==> src/rtl/anc2_pkg.sv <==
// Shared types and constants for the ANC-2 coupler/typewriter device model.
package anc2_pkg;

  typedef enum logic [1:0] {
    ST_IDLE,
    ST_PRINT,
    ST_KEY_HOLD,
    ST_KEY_GAP
  } anc2_state_t;

  localparam int LEV_W     = 5;
  localparam int PRT_W     = 6;
  localparam int CNT_W     = 16;
  localparam int FN_KEYS_N = 13;

  // Function-key positions on fn_keys
  localparam int CIR_S = 0;
  localparam int A     = 1;
  localparam int B     = 2;
  localparam int C     = 3;
  localparam int E     = 4;
  localparam int F     = 5;
  localparam int I     = 6;
  localparam int M     = 7;
  localparam int P     = 8;
  localparam int Q     = 9;
  localparam int R     = 10;
  localparam int T     = 11;
  localparam int FB    = 12;

  function automatic logic [FN_KEYS_N-1:0] fn_onehot(input logic [3:0] idx);
    logic [FN_KEYS_N-1:0] v;
    v = '0;
    for (int i = 0; i < FN_KEYS_N; i++) begin
      if (idx == 4'(i)) v[i] = 1'b1;
    end
    return v;
  endfunction

  function automatic logic fn_idx_valid(input logic [3:0] idx);
    return idx < 4'(FN_KEYS_N);
  endfunction

endpackage

==> src/rtl/anc2_prt_fifo.sv <==
// First-word fall-through print FIFO with registered head outputs and a
// sticky overflow flag.
module anc2_prt_fifo #(
  parameter int DEPTH = 4,
  parameter int W     = 6
) (
  input  logic         clk,
  input  logic         rst_n,
  input  logic         push,
  input  logic [W-1:0] push_data,
  input  logic         pop,
  output logic         valid,
  output logic [W-1:0] data,
  output logic         ovf
);

  localparam int AW = $clog2(DEPTH);

  if (DEPTH < 2 || (DEPTH & (DEPTH - 1)) != 0) begin : g_bad_depth
    $error("anc2_prt_fifo: DEPTH must be a power of 2 and at least 2");
  end

  logic [W-1:0] mem [DEPTH];
  logic [AW:0]  wptr_reg, rptr_reg, wptr_next, rptr_next;
  logic         valid_reg, ovf_reg;
  logic [W-1:0] data_reg;
  logic         full, empty, do_push, do_pop, head_is_new;

  assign empty   = (wptr_reg == rptr_reg);
  assign full    = (wptr_reg[AW] != rptr_reg[AW]) &&
                   (wptr_reg[AW-1:0] == rptr_reg[AW-1:0]);
  assign do_pop  = pop & ~empty;
  // A pop frees a slot in the same cycle, so a full FIFO still accepts a push
  assign do_push = push & (~full | do_pop);

  assign rptr_next = rptr_reg + (AW+1)'(do_pop);
  assign wptr_next = wptr_reg + (AW+1)'(do_push);
  // The entry being written becomes the head when it lands at the next read pointer
  assign head_is_new = do_push && (rptr_next == wptr_reg);

  always_ff @(posedge clk) begin
    if (do_push) mem[wptr_reg[AW-1:0]] <= push_data;
  end

  always_ff @(posedge clk or negedge rst_n) begin
    if (!rst_n) begin
      wptr_reg  <= '0;
      rptr_reg  <= '0;
      valid_reg <= 1'b0;
      data_reg  <= '0;
      ovf_reg   <= 1'b0;
    end else begin
      wptr_reg  <= wptr_next;
      rptr_reg  <= rptr_next;
      valid_reg <= (wptr_next != rptr_next);
      data_reg  <= head_is_new ? push_data : mem[rptr_next[AW-1:0]];
      ovf_reg   <= ovf_reg | (push & ~do_push);
    end
  end

  assign valid = valid_reg;
  assign data  = data_reg;
  assign ovf   = ovf_reg;

endmodule

==> src/rtl/anc2_coupler.sv <==
// ANC-2 coupler and typewriter: queues printed codes for the host and plays
// host keystrokes back to the CPU as timed level codes or key closures.
module anc2_coupler
  import anc2_pkg::*;
#(
  parameter int PRT_DEPTH = 4,
  parameter int PRINT_MS  = 60,
  parameter int KEY_MS    = 50,
  parameter int GAP_MS    = 20
) (
  input  logic             CLOCK,
  input  logic             rst_n,
  input  logic             tick_ms,
  input  logic             pl1_an,
  input  logic             pl1_type,
  input  logic             pl1_exc,
  input  logic [LEV_W-1:0] pl1_lev_in,
  output logic [LEV_W-1:0] pl1_lev_out,
  output logic [FN_KEYS_N-1:0] fn_keys,
  output logic             prt_valid,
  output logic [PRT_W-1:0] prt_data,
  input  logic             prt_ready,
  output logic             prt_ovf,
  input  logic             key_valid,
  input  logic [5:0]       key_data,
  output logic             key_ready,
  output logic             busy
);

  if (PRINT_MS < 1 || KEY_MS < 1 || GAP_MS < 1) begin : g_bad_ms
    $error("anc2_coupler: PRINT_MS, KEY_MS and GAP_MS must each be >= 1");
  end

  localparam int SY_AN   = 7;
  localparam int SY_TYPE = 6;
  localparam int SY_EXC  = 5;

  logic [7:0]       sync1_reg, sync2_reg;
  logic             exc_d_reg;
  logic             an_s, type_s, exc_s, exc_rise, exc_rise_next;
  logic [LEV_W-1:0] lev_in_s;

  anc2_state_t      state_reg, state_next;
  logic [CNT_W-1:0] cnt_reg, cnt_next;
  logic [LEV_W-1:0] echo_reg, echo_next;
  logic [5:0]       key_reg, key_next;
  logic [LEV_W-1:0] lev_out_reg, lev_out_next;
  logic [FN_KEYS_N-1:0] fn_reg, fn_next;
  logic             busy_reg, busy_next, ready_reg, ready_next;
  logic             push_reg;
  logic [PRT_W-1:0] push_data_reg;
  logic             key_fire, expire;

  assign an_s     = sync2_reg[SY_AN];
  assign type_s   = sync2_reg[SY_TYPE];
  assign exc_s    = sync2_reg[SY_EXC];
  assign lev_in_s = sync2_reg[LEV_W-1:0];
  assign exc_rise = exc_s & ~exc_d_reg;
  // Value exc_rise will take after the coming edge, for the registered key_ready
  assign exc_rise_next = sync1_reg[SY_EXC] & ~sync2_reg[SY_EXC];

  assign key_fire = key_valid & ready_reg;
  assign expire   = tick_ms && (cnt_reg == CNT_W'(1));

  always_ff @(posedge CLOCK or negedge rst_n) begin
    if (!rst_n) begin
      sync1_reg     <= '0;
      sync2_reg     <= '0;
      exc_d_reg     <= 1'b0;
      push_reg      <= 1'b0;
      push_data_reg <= '0;
    end else begin
      sync1_reg     <= {pl1_an, pl1_type, pl1_exc, pl1_lev_in};
      sync2_reg     <= sync1_reg;
      exc_d_reg     <= exc_s;
      push_reg      <= exc_rise;
      push_data_reg <= {an_s, lev_in_s};
    end
  end

  always_comb begin
    state_next = state_reg;
    cnt_next   = cnt_reg;
    echo_next  = echo_reg;
    key_next   = key_reg;
    if (state_reg != ST_IDLE && tick_ms && cnt_reg != '0) cnt_next = cnt_reg - CNT_W'(1);

    case (state_reg)
      ST_IDLE, ST_KEY_GAP: begin
        if (exc_rise) begin
          state_next = ST_PRINT;
          cnt_next   = CNT_W'(PRINT_MS);
          echo_next  = lev_in_s;
        end else if (state_reg == ST_KEY_GAP) begin
          if (expire) state_next = ST_IDLE;
        end else if (key_fire && (!key_data[5] || fn_idx_valid(key_data[3:0]))) begin
          // Out-of-range function indices are acknowledged but never played
          state_next = ST_KEY_HOLD;
          cnt_next   = CNT_W'(KEY_MS);
          key_next   = key_data;
        end
      end
      ST_PRINT: begin
        if (exc_rise) begin
          cnt_next  = CNT_W'(PRINT_MS);
          echo_next = lev_in_s;
        end else if (expire) begin
          state_next = ST_IDLE;
        end
      end
      ST_KEY_HOLD: begin
        if (expire) begin
          state_next = ST_KEY_GAP;
          cnt_next   = CNT_W'(GAP_MS);
        end
      end
      default: state_next = ST_IDLE;
    endcase

    // Outputs are decoded from the next state so the registers track the state
    lev_out_next = '0;
    fn_next      = '0;
    if (state_next == ST_PRINT) begin
      lev_out_next = echo_next;
    end else if (state_next == ST_KEY_HOLD) begin
      if (key_next[5]) fn_next = fn_onehot(key_next[3:0]);
      else             lev_out_next = key_next[LEV_W-1:0];
    end
    busy_next  = (state_next != ST_IDLE);
    ready_next = (state_next == ST_IDLE) & ~sync1_reg[SY_TYPE] & ~exc_rise_next;
  end

  always_ff @(posedge CLOCK or negedge rst_n) begin
    if (!rst_n) begin
      state_reg   <= ST_IDLE;
      cnt_reg     <= '0;
      echo_reg    <= '0;
      key_reg     <= '0;
      lev_out_reg <= '0;
      fn_reg      <= '0;
      busy_reg    <= 1'b0;
      ready_reg   <= 1'b0;
    end else begin
      state_reg   <= state_next;
      cnt_reg     <= cnt_next;
      echo_reg    <= echo_next;
      key_reg     <= key_next;
      lev_out_reg <= lev_out_next;
      fn_reg      <= fn_next;
      busy_reg    <= busy_next;
      ready_reg   <= ready_next;
    end
  end

  anc2_prt_fifo #(
    .DEPTH(PRT_DEPTH),
    .W    (PRT_W)
  ) u_prt_fifo (
    .clk      (CLOCK),
    .rst_n    (rst_n),
    .push     (push_reg),
    .push_data(push_data_reg),
    .pop      (prt_valid & prt_ready),
    .valid    (prt_valid),
    .data     (prt_data),
    .ovf      (prt_ovf)
  );

  assign pl1_lev_out = lev_out_reg;
  assign fn_keys     = fn_reg;
  assign busy        = busy_reg;
  assign key_ready   = ready_reg;

endmodule
==> config.mk <==
export PLATFORM = ihp-sg13g2
export DESIGN_NAME = anc2_coupler
export DESIGN_NICKNAME = d
export VERILOG_FILES = /design/src/rtl/anc2_pkg.sv /design/src/rtl/anc2_prt_fifo.sv /design/src/rtl/anc2_coupler.sv
export SDC_FILE = /design/constraint.sdc
export NUM_CORES = 1
export LEC_CHECK = 0
export BUFFER_PORTS_ARGS = -buffer_cell sg13g2_buf_2
export CAP_MARGIN = 20
export CORE_MARGIN = 20
export CORE_UTILIZATION = 45
export CTS_CLUSTER_SIZE = 4
export DETAILED_ROUTE_END_ITERATION = 10
export MAX_ROUTING_LAYER = Metal4
export PLACE_DENSITY = 0.63
export SKIP_CTS_REPAIR_TIMING = 1
export SYNTH_ARGS = -nofsm -noshare
export SYNTH_HDL_FRONTEND = slang
export SYNTH_HIERARCHICAL = 1
export SYNTH_SLANG_ARGS = --single-unit
==> constraint.sdc <==
create_clock -name CLOCK -period 3.4 [get_ports CLOCK]
set_input_delay 0.17 -clock CLOCK [delete_from_list [all_inputs] [get_ports CLOCK]]
set_output_delay 0.17 -clock CLOCK [all_outputs]
set_load 0.01 [all_outputs]
==> impl_metrics.py, run 1 <==
metrics = {
    "global_routing": {
        "grt_pass1_wl_mm": 22.4,
        "grt_antenna_before_repair": 0,
        "grt_max_degree": 17,
        "grt_overflow": 0,
        "track_usage_pct": 8.16,
        "grt_pass1_vias": 3436,
    },
    "critical_path": {
        "cpLargestDelayFamily": "compound AO/OA/AOI/OAI gates",
        "crit_start": "cnt_reg[6]",
        "path_class": "flip-flop to flip-flop",
        "start_kind": "flip-flop",
        "worstPathCellList": "nor4_2 > nand3_1 > o21ai_1 > a22oi_1 > a21o_1",
        "cp.required_ns": 3.58,
        "cp-end-kind": "flip-flop",
        "critPathBufInv": 0,
        "cp_slowest_cell": "o21ai_1",
        "slowest_delay_ns": 0.34,
        "cp_max_fo": 6,
        "reg2reg_from": "cnt_reg[6]",
        "cp.arrival_ns": 1.70,
    },
    "pwr": {
        "p_switching_mw": 0.786,
        "vdd_drop_max_uv": 7090,
        "p_int_mw": 3.31,
        "swShare_pct": 19.2,
        "p_comb_share_pct": 19.8,
        "power.share.clock_pct": 25.9,
        "total_power_mw": 4.10,
        "power-per-cell-area_nw_per_um2": 390,
        "leakagePower_nw": 624,
        "p_seq_share_pct": 54.3,
    },
    "detailed_routing": {
        "wl_metal4_um": 77,
        "wl_metal2_mm": 7.57,
        "drc": 0,
        "dr_wl_metal3_mm": 6.41,
        "totalWireLength_mm": 14.1,
        "via_count": 3260,
        "drtIter0Drc": 110,
        "ant_nets": 0,
        "first_pass_iters": 4,
        "avgRoutedWirePerCell_um": 27.8,
        "vias_per_cell": 6.44,
    },
    "synthesis": {
        "synth.most_common_cell": "dfrbpq_1",
        "synth_top_cell_area_share_pct": 59.3,
        "synth_cell_types": 40,
        "ys_top_cells_by_area": "dfrbpq_1 59%, mux2_1 8.4%, mux4_1 5.0%",
        "synth_flop_cell": "dfrbpq_1",
        "syn_area_per_cell_sq_um": 22.5,
        "postSynthCellCount": 404,
        "syn_area_sq_um": 9090,
        "yosys-top-cells-count": "110 x dfrbpq_1, 42 x mux2_1, 30 x nand2_1",
        "synth_warnings": 4,
        "synth_largest_area_cell": "dfrbpq_1",
        "ys_seq_area_share_pct": 59.3,
        "ys_seq_elements": 110,
    },
    "floorplanning": {
        "pin_count": 47,
        "initial_core_util_pct": 47.2,
        "die_area_sq_um": 33200,
        "die_h_um": 182,
        "tap_cells": 0,
        "fp.dieW_um": 182,
        "coreArea_sq_um": 19300,
        "rows": 36,
    },
    "layout": {
        "largest_reg_flops": 24,
        "area_growth_pct": 15.4,
        "antenna_cells": 0,
        "final_nets": 525,
        "utilization_pct": 54.5,
        "nFillCells": 996,
        "final_layout_size_suffix_gt1_share_pct": 14.8,
        "design_area_sq_um": 10500,
        "multi_input_area_sq_um": 3370,
        "finalNonFillerCells": 506,
        "seqCellArea_sq_um": 5390,
    },
    "worst_hold_path": {
        "hp-class": "input pin to async pin",
    },
    "placed_design": {
        "io_buffer_count": 46,
        "place.gp.congestion": 0.614,
        "dpl_worst_slack_ns": 1.88,
        "post-dp-hpwl_mm": 10.6,
        "dp_cells": 479,
        "place_area_sq_um": 9600,
    },
    "run": {
        "max_cap_viol_count": 0,
    },
    "sta": {
        "hold_viol": 0,
        "slew_headroom_pct": 78.9,
        "setup_ws_ns": 1.88,
        "fin_skew_ns": 0.00501,
        "fin_crit_sh_pct": 44.8,
        "finalCriticalPeriod_ns": 1.52,
        "tightest_slew_ns": 0.528,
        "drv_slew": 0,
        "rsz0062_at_grt": "no",
        "fin_setup_tns_ns": 0,
        "fmax_ghz": 0.656,
        "drv_fanout": 1,
        "hold_ws_ns": 0.0951,
        "finalSetupViolations": 0,
    },
    "clock_network": {
        "cts.sinks": 110,
        "cts_tree": "done",
        "cts_root_buf": "buf_8",
        "htreeDepth": 4,
        "clk_pin_slew_ns": 0.03,
        "clk_path_buf_depth": 2,
        "cts_buffers": 17,
        "clk_latency_ns": 0.29,
    },
    "outcome": {
        "violations": "fanout limit",
        "outcome": "finished, violations left",
    },
}
cell families (layout without fill, tap and decap cells):
group,Yosys count,count (layout),share of synthesized area [%]
compound gates,66,66,7.44
xor+xnor,16,16,2.55
buf+inv,31,110,3.57
flops,110,110,59.3
mux,54,54,13.4
other cells,1,24,0.0798
simple gates,126,126,13.7
cell usage in the layout (no fill, tap or decap), drive strengths merged:
cell / n
mux4: 12
dfrbpq: 110
xor2: 8
a21oi: 21
and3: 15
nand4: 9
o21ai: 22
and2: 7
nor2: 17
or2: 4
or4: 3
inv: 15
nand2b: 8
or3: 1
nor3: 5
a221oi: 4
xnor2: 8
mux2: 42
nand2: 30
nor4: 6
and4: 1
tiehi: 24
a22oi: 10
buf: 87
a21o: 9
nand3: 12
nor2b: 5
nand3b: 3
dlygate4sd3: 8
worst reg2reg max path: stages (launching register included):
cell	delay [ns]
dfrbpq_1	0.21
nor4_2	0.23
nand3_1	0.29
o21ai_1	0.34
a22oi_1	0.20
a21o_1	0.14
layout make-up:
| type | count | area share [%] |
|---|---|---|
| clock buffers | 17 | 7.14 |
| clock inverters | 2 | 0.104 |
| tie cells | 24 | 1.66 |
| inverters | 13 | 0.744 |
| flip-flops and latches | 110 | 51.4 |
| repair buffers | 78 | 6.88 |
| multi-input cells | 262 | 32.1 |
worst paths after layout:
path,cells past startpoint,slack (ns),endpoint
worst max-delay path,5,1.88,pl1_lev_out[2]
worst max register to register,5,1.88,pl1_lev_out[2]
min in group CLOCK,2,0.10,key_reg[4]
worst min register to register,0,0.19,push_data_reg[5]
worst min-delay path,1,0.1,key_ready
max in group asynchronous,5,2.30,sync2_reg[0]
power by group through the flow:
stage               registers, mW  logic, mW  clock network, mW
finish                       2.22      0.812               1.06
global route                 2.25      0.878               1.12
CTS                          2.23      0.813               1.07
detailed placement           2.24      0.808                  0
global placement             2.23      0.793                  0
floorplan                    2.21      0.704                  0
routing by layer:
| metal | vias to the layer above | global-route usage (%) | part of all wire (%) |
|---|---|---|---|
| Metal1 | 1733 | - | - |
| Metal2 | 1494 | 14.3 | 54 |
| Metal3 | 33 | 9.69 | 46 |
| Metal4 | 0 | 0 | 0.55 |
| Metal5 | - | - | 0 |
No activity file was read; power rests on OpenSTA's default activity.
==> run 2: changes to the inputs <==
- ABC_AREA: not set -> 1
- PLACE_DENSITY: 0.63 -> 0.66
- clock period: 3.4 -> 1.3 ns (I/O delays scaled with it)
==> run 2 against run 1 <==
The run ends with fanout limit, setup timing unresolved. Core utilization is 5.2 points higher. Combinational power grew to 2.9 times the previous value. Largest cell class unchanged. Synthesized cell count is 16% higher. Non-clock buffer count is 97 higher. Power is 140% higher.
==> impl_metrics.py, run 2 <==
metrics = {
    "clock_network": {
        "clk_latency_ns": 0.34,
        "clk_pin_slew_ns": 0.04,
        "htreeDepth": 4,
        "clk_path_buf_depth": 2,
        "cts_tree": "done",
        "cts_buffers": 17,
        "cts_root_buf": "buf_4",
        "cts.sinks": 110,
    },
    "floorplanning": {
        "coreArea_sq_um": 18200,
        "pin_count": 47,
        "tap_cells": 0,
        "fp.dieW_um": 178,
        "die_area_sq_um": 31600,
        "initial_core_util_pct": 47.0,
        "die_h_um": 178,
        "rows": 35,
    },
    "layout": {
        "antenna_cells": 0,
        "final_common_cell": "dfrbpq_1",
        "design_area_sq_um": 10800,
        "final_nets": 693,
        "largest_reg_flops": 24,
        "final_layout_size_suffix_gt1_share_pct": 26.9,
        "area_growth_pct": 27.0,
        "layout_common_cells": "100 x dfrbpq_1, 82 x buf_1, 81 x nand2_1",
    },
    "global_routing": {
        "grt_overflow": 0,
        "use_metal3_pct": 9.73,
        "track_usage_pct": 8.51,
        "grt_pass1_wl_mm": 22.3,
        "busiest_layer": "Metal2",
        "use_metal4_pct": 0,
        "grt_pass1_vias": 3687,
        "grt_antenna_before_repair": 0,
        "metal2_usage_pct": 15.4,
        "grt_max_degree": 17,
    },
    "synthesis": {
        "postSynthCellCount": 470,
        "syn_area_per_cell_sq_um": 18.1,
        "synth_comb_area_leader": "simple AND/OR/NAND/NOR gates",
        "syn_area_sq_um": 8530,
        "synth_xor_xnor_area_share_pct": 2.55,
        "ys_seq_elements": 110,
        "synth_mux_area_share_pct": 1.06,
        "synth_flop_cell": "dfrbpq_1",
        "yosys.area_share.simple_pct": 22.7,
        "synth_largest_area_cell": "dfrbpq_1",
        "synth_cell_types": 30,
        "synth_warnings": 4,
        "ys_top_cells_by_area": "dfrbpq_1 63%, nand2_1 8.9%, nand3_1 4.1%",
        "yosys-top-cells-count": "110 x dfrbpq_1, 105 x nand2_1, 39 x inv_1, 39 x nand3_1, 33 x o21ai_1",
        "synth-compound-area-share_pct": 5.89,
        "synth_top_cell_area_share_pct": 63.2,
        "ys_seq_area_share_pct": 63.2,
        "synth.most_common_cell": "dfrbpq_1",
    },
    "pwr": {
        "p_comb_share_pct": 24.3,
        "swShare_pct": 22.9,
        "p_switching_mw": 2.25,
        "vdd_drop_max_uv": 16400,
        "leakagePower_nw": 532,
        "p_int_mw": 7.55,
        "p_seq_share_pct": 58.3,
        "power.share.clock_pct": 17.4,
        "power-per-cell-area_nw_per_um2": 904,
    },
    "critical_path": {
        "path_class": "flip-flop to flip-flop",
        "cpLargestDelayFamily": "simple AND/OR/NAND/NOR gates",
        "start_kind": "flip-flop",
        "worstPathCellList": "nand2_2 > inv_2 > o21ai_1 > nor2_2 > nand2_2 > buf_4 > nand2b_1 > o21ai_1 > inv_4 > nand3_1 > buf_2 > nor3_2",
        "cp.required_ns": 1.51,
        "cp-end-kind": "flip-flop",
        "slowest_delay_ns": 0.20,
        "cp_slowest_cell": "dfrbpq_2",
        "critPathBufInv": 4,
        "cp.arrival_ns": 1.60,
        "cp_max_fo": 7,
    },
    "detailed_routing": {
        "drc": 0,
        "ant_nets": 0,
        "avgRoutedWirePerCell_um": 21.8,
        "drtIter0Drc": 144,
        "first_pass_iters": 4,
        "via_count": 3737,
        "totalWireLength_mm": 14.7,
        "vias_per_cell": 5.54,
    },
    "sta": {
        "finalSetupViolations": 24,
        "fmax_ghz": 0.718,
        "fin_setup_tns_ns": -0.745,
        "fin_crit_sh_pct": 107,
        "tightest_slew_ns": 0.224,
        "slew_headroom_pct": 91.1,
        "finalCriticalPeriod_ns": 1.39,
        "drv_fanout": 1,
        "fin_skew_ns": 0.00803,
        "hold_viol": 0,
        "hold_ws_ns": 0.0436,
        "rsz0062_at_grt": "yes",
        "drv_slew": 0,
        "setup_ws_ns": -0.0930,
    },
    "outcome": {
        "violations": "fanout limit, setup timing",
        "outcome": "finished, violations left",
    },
    "placed_design": {
        "post-dp-hpwl_mm": 10.6,
        "place.gp.congestion": 0.649,
        "io_buffer_count": 46,
        "place_area_sq_um": 9650,
        "dpl_worst_slack_ns": -0.109,
    },
    "worst_hold_path": {
        "hp-class": "input pin to flip-flop",
    },
    "run": {
        "max_cap_viol_count": 0,
    },
}
-- run 2: cell types whose count changed in the layout (fill, tap and decap cells not counted), sizes merged, moves of 14 or more --
cell   change
buf       +93
nand2     +83
mux2      -37
inv       +30
nand3     +27
and3      -15
nor2      +14
-- run 2: power by group through the flow --
stage | clock [mW] | combinational, mW | sequential [mW]
2_1_floorplan | 0 | 1.29 | 5.72
4_1_cts | 1.75 | 2.04 | 5.70
5_1_grt | 1.86 | 2.64 | 5.76
6_report | 1.70 | 2.38 | 5.71
3_5_place_dp | 0 | 2.03 | 5.75
3_3_place_gp | 0 | 1.98 | 5.74
-- run 2: metrics by stage --
| stage | power (mW) | util, % | instances |
|---|---|---|---|
| detailed placement | 7.77 | 53.1 | 601 |
| floorplan | 7.01 | - | 493 |
| finish | 9.80 | 59.7 | 674 |
| global route | 10.3 | 59.7 | 674 |
| global placement | 7.71 | 53.1 | 601 |
| CTS | 9.49 | 55.3 | 620 |
-- run 2: kinds of logic after synthesis --
kind of cell           count (synthesis)
buffers and inverters                 56
AND/OR/NAND/NOR                      230
other                                  1
AO/OA/AOI/OAI                         53
flip-flops                           110
multiplexers                           5
XOR/XNOR                              15
-- run 2: layer usage --
metal	up-vias	routed length, um
Metal5	-	0
Metal4	0	229
Metal3	49	6070
Metal2	1688	8400
Metal1	2000	-
-- run 2: area by class of cell --
class,instances,area [sq um]
clock buffers,17,392
clock inverters,2,10.9
fillers,921,7330
inverters,43,263
multi-input cells,303,2910
flip-flops and latches,110,5410
tie cells,24,174
repair buffers,175,1680
-- run 2: final timing paths --
kind                                    from               end  slack, ns  cells after the start
worst min register to register  sync1_reg[2]      sync2_reg[2]       0.20                      0
worst min-delay path             key_data[0]        key_reg[0]       0.04                      5
worst max register to register     key_ready        fn_keys[4]      -0.09                     12
min in group asynchronous              rst_n    pl1_lev_out[4]       0.33                      2
worst max-delay path               key_ready        fn_keys[4]      -0.09                     12
max in group asynchronous              rst_n  push_data_reg[1]       0.51                      4
-- run 2: worst register-to-register path: stages (launching register included) --
cell and delay (ns):
dfrbpq_2 0.20, nand2_2 0.06, inv_2 0.03, o21ai_1 0.08, nor2_2 0.10, nand2_2 0.13, buf_4 0.12, nand2b_1 0.05
o21ai_1 0.10, inv_4 0.05, nand3_1 0.13, buf_2 0.13, nor3_2 0.09
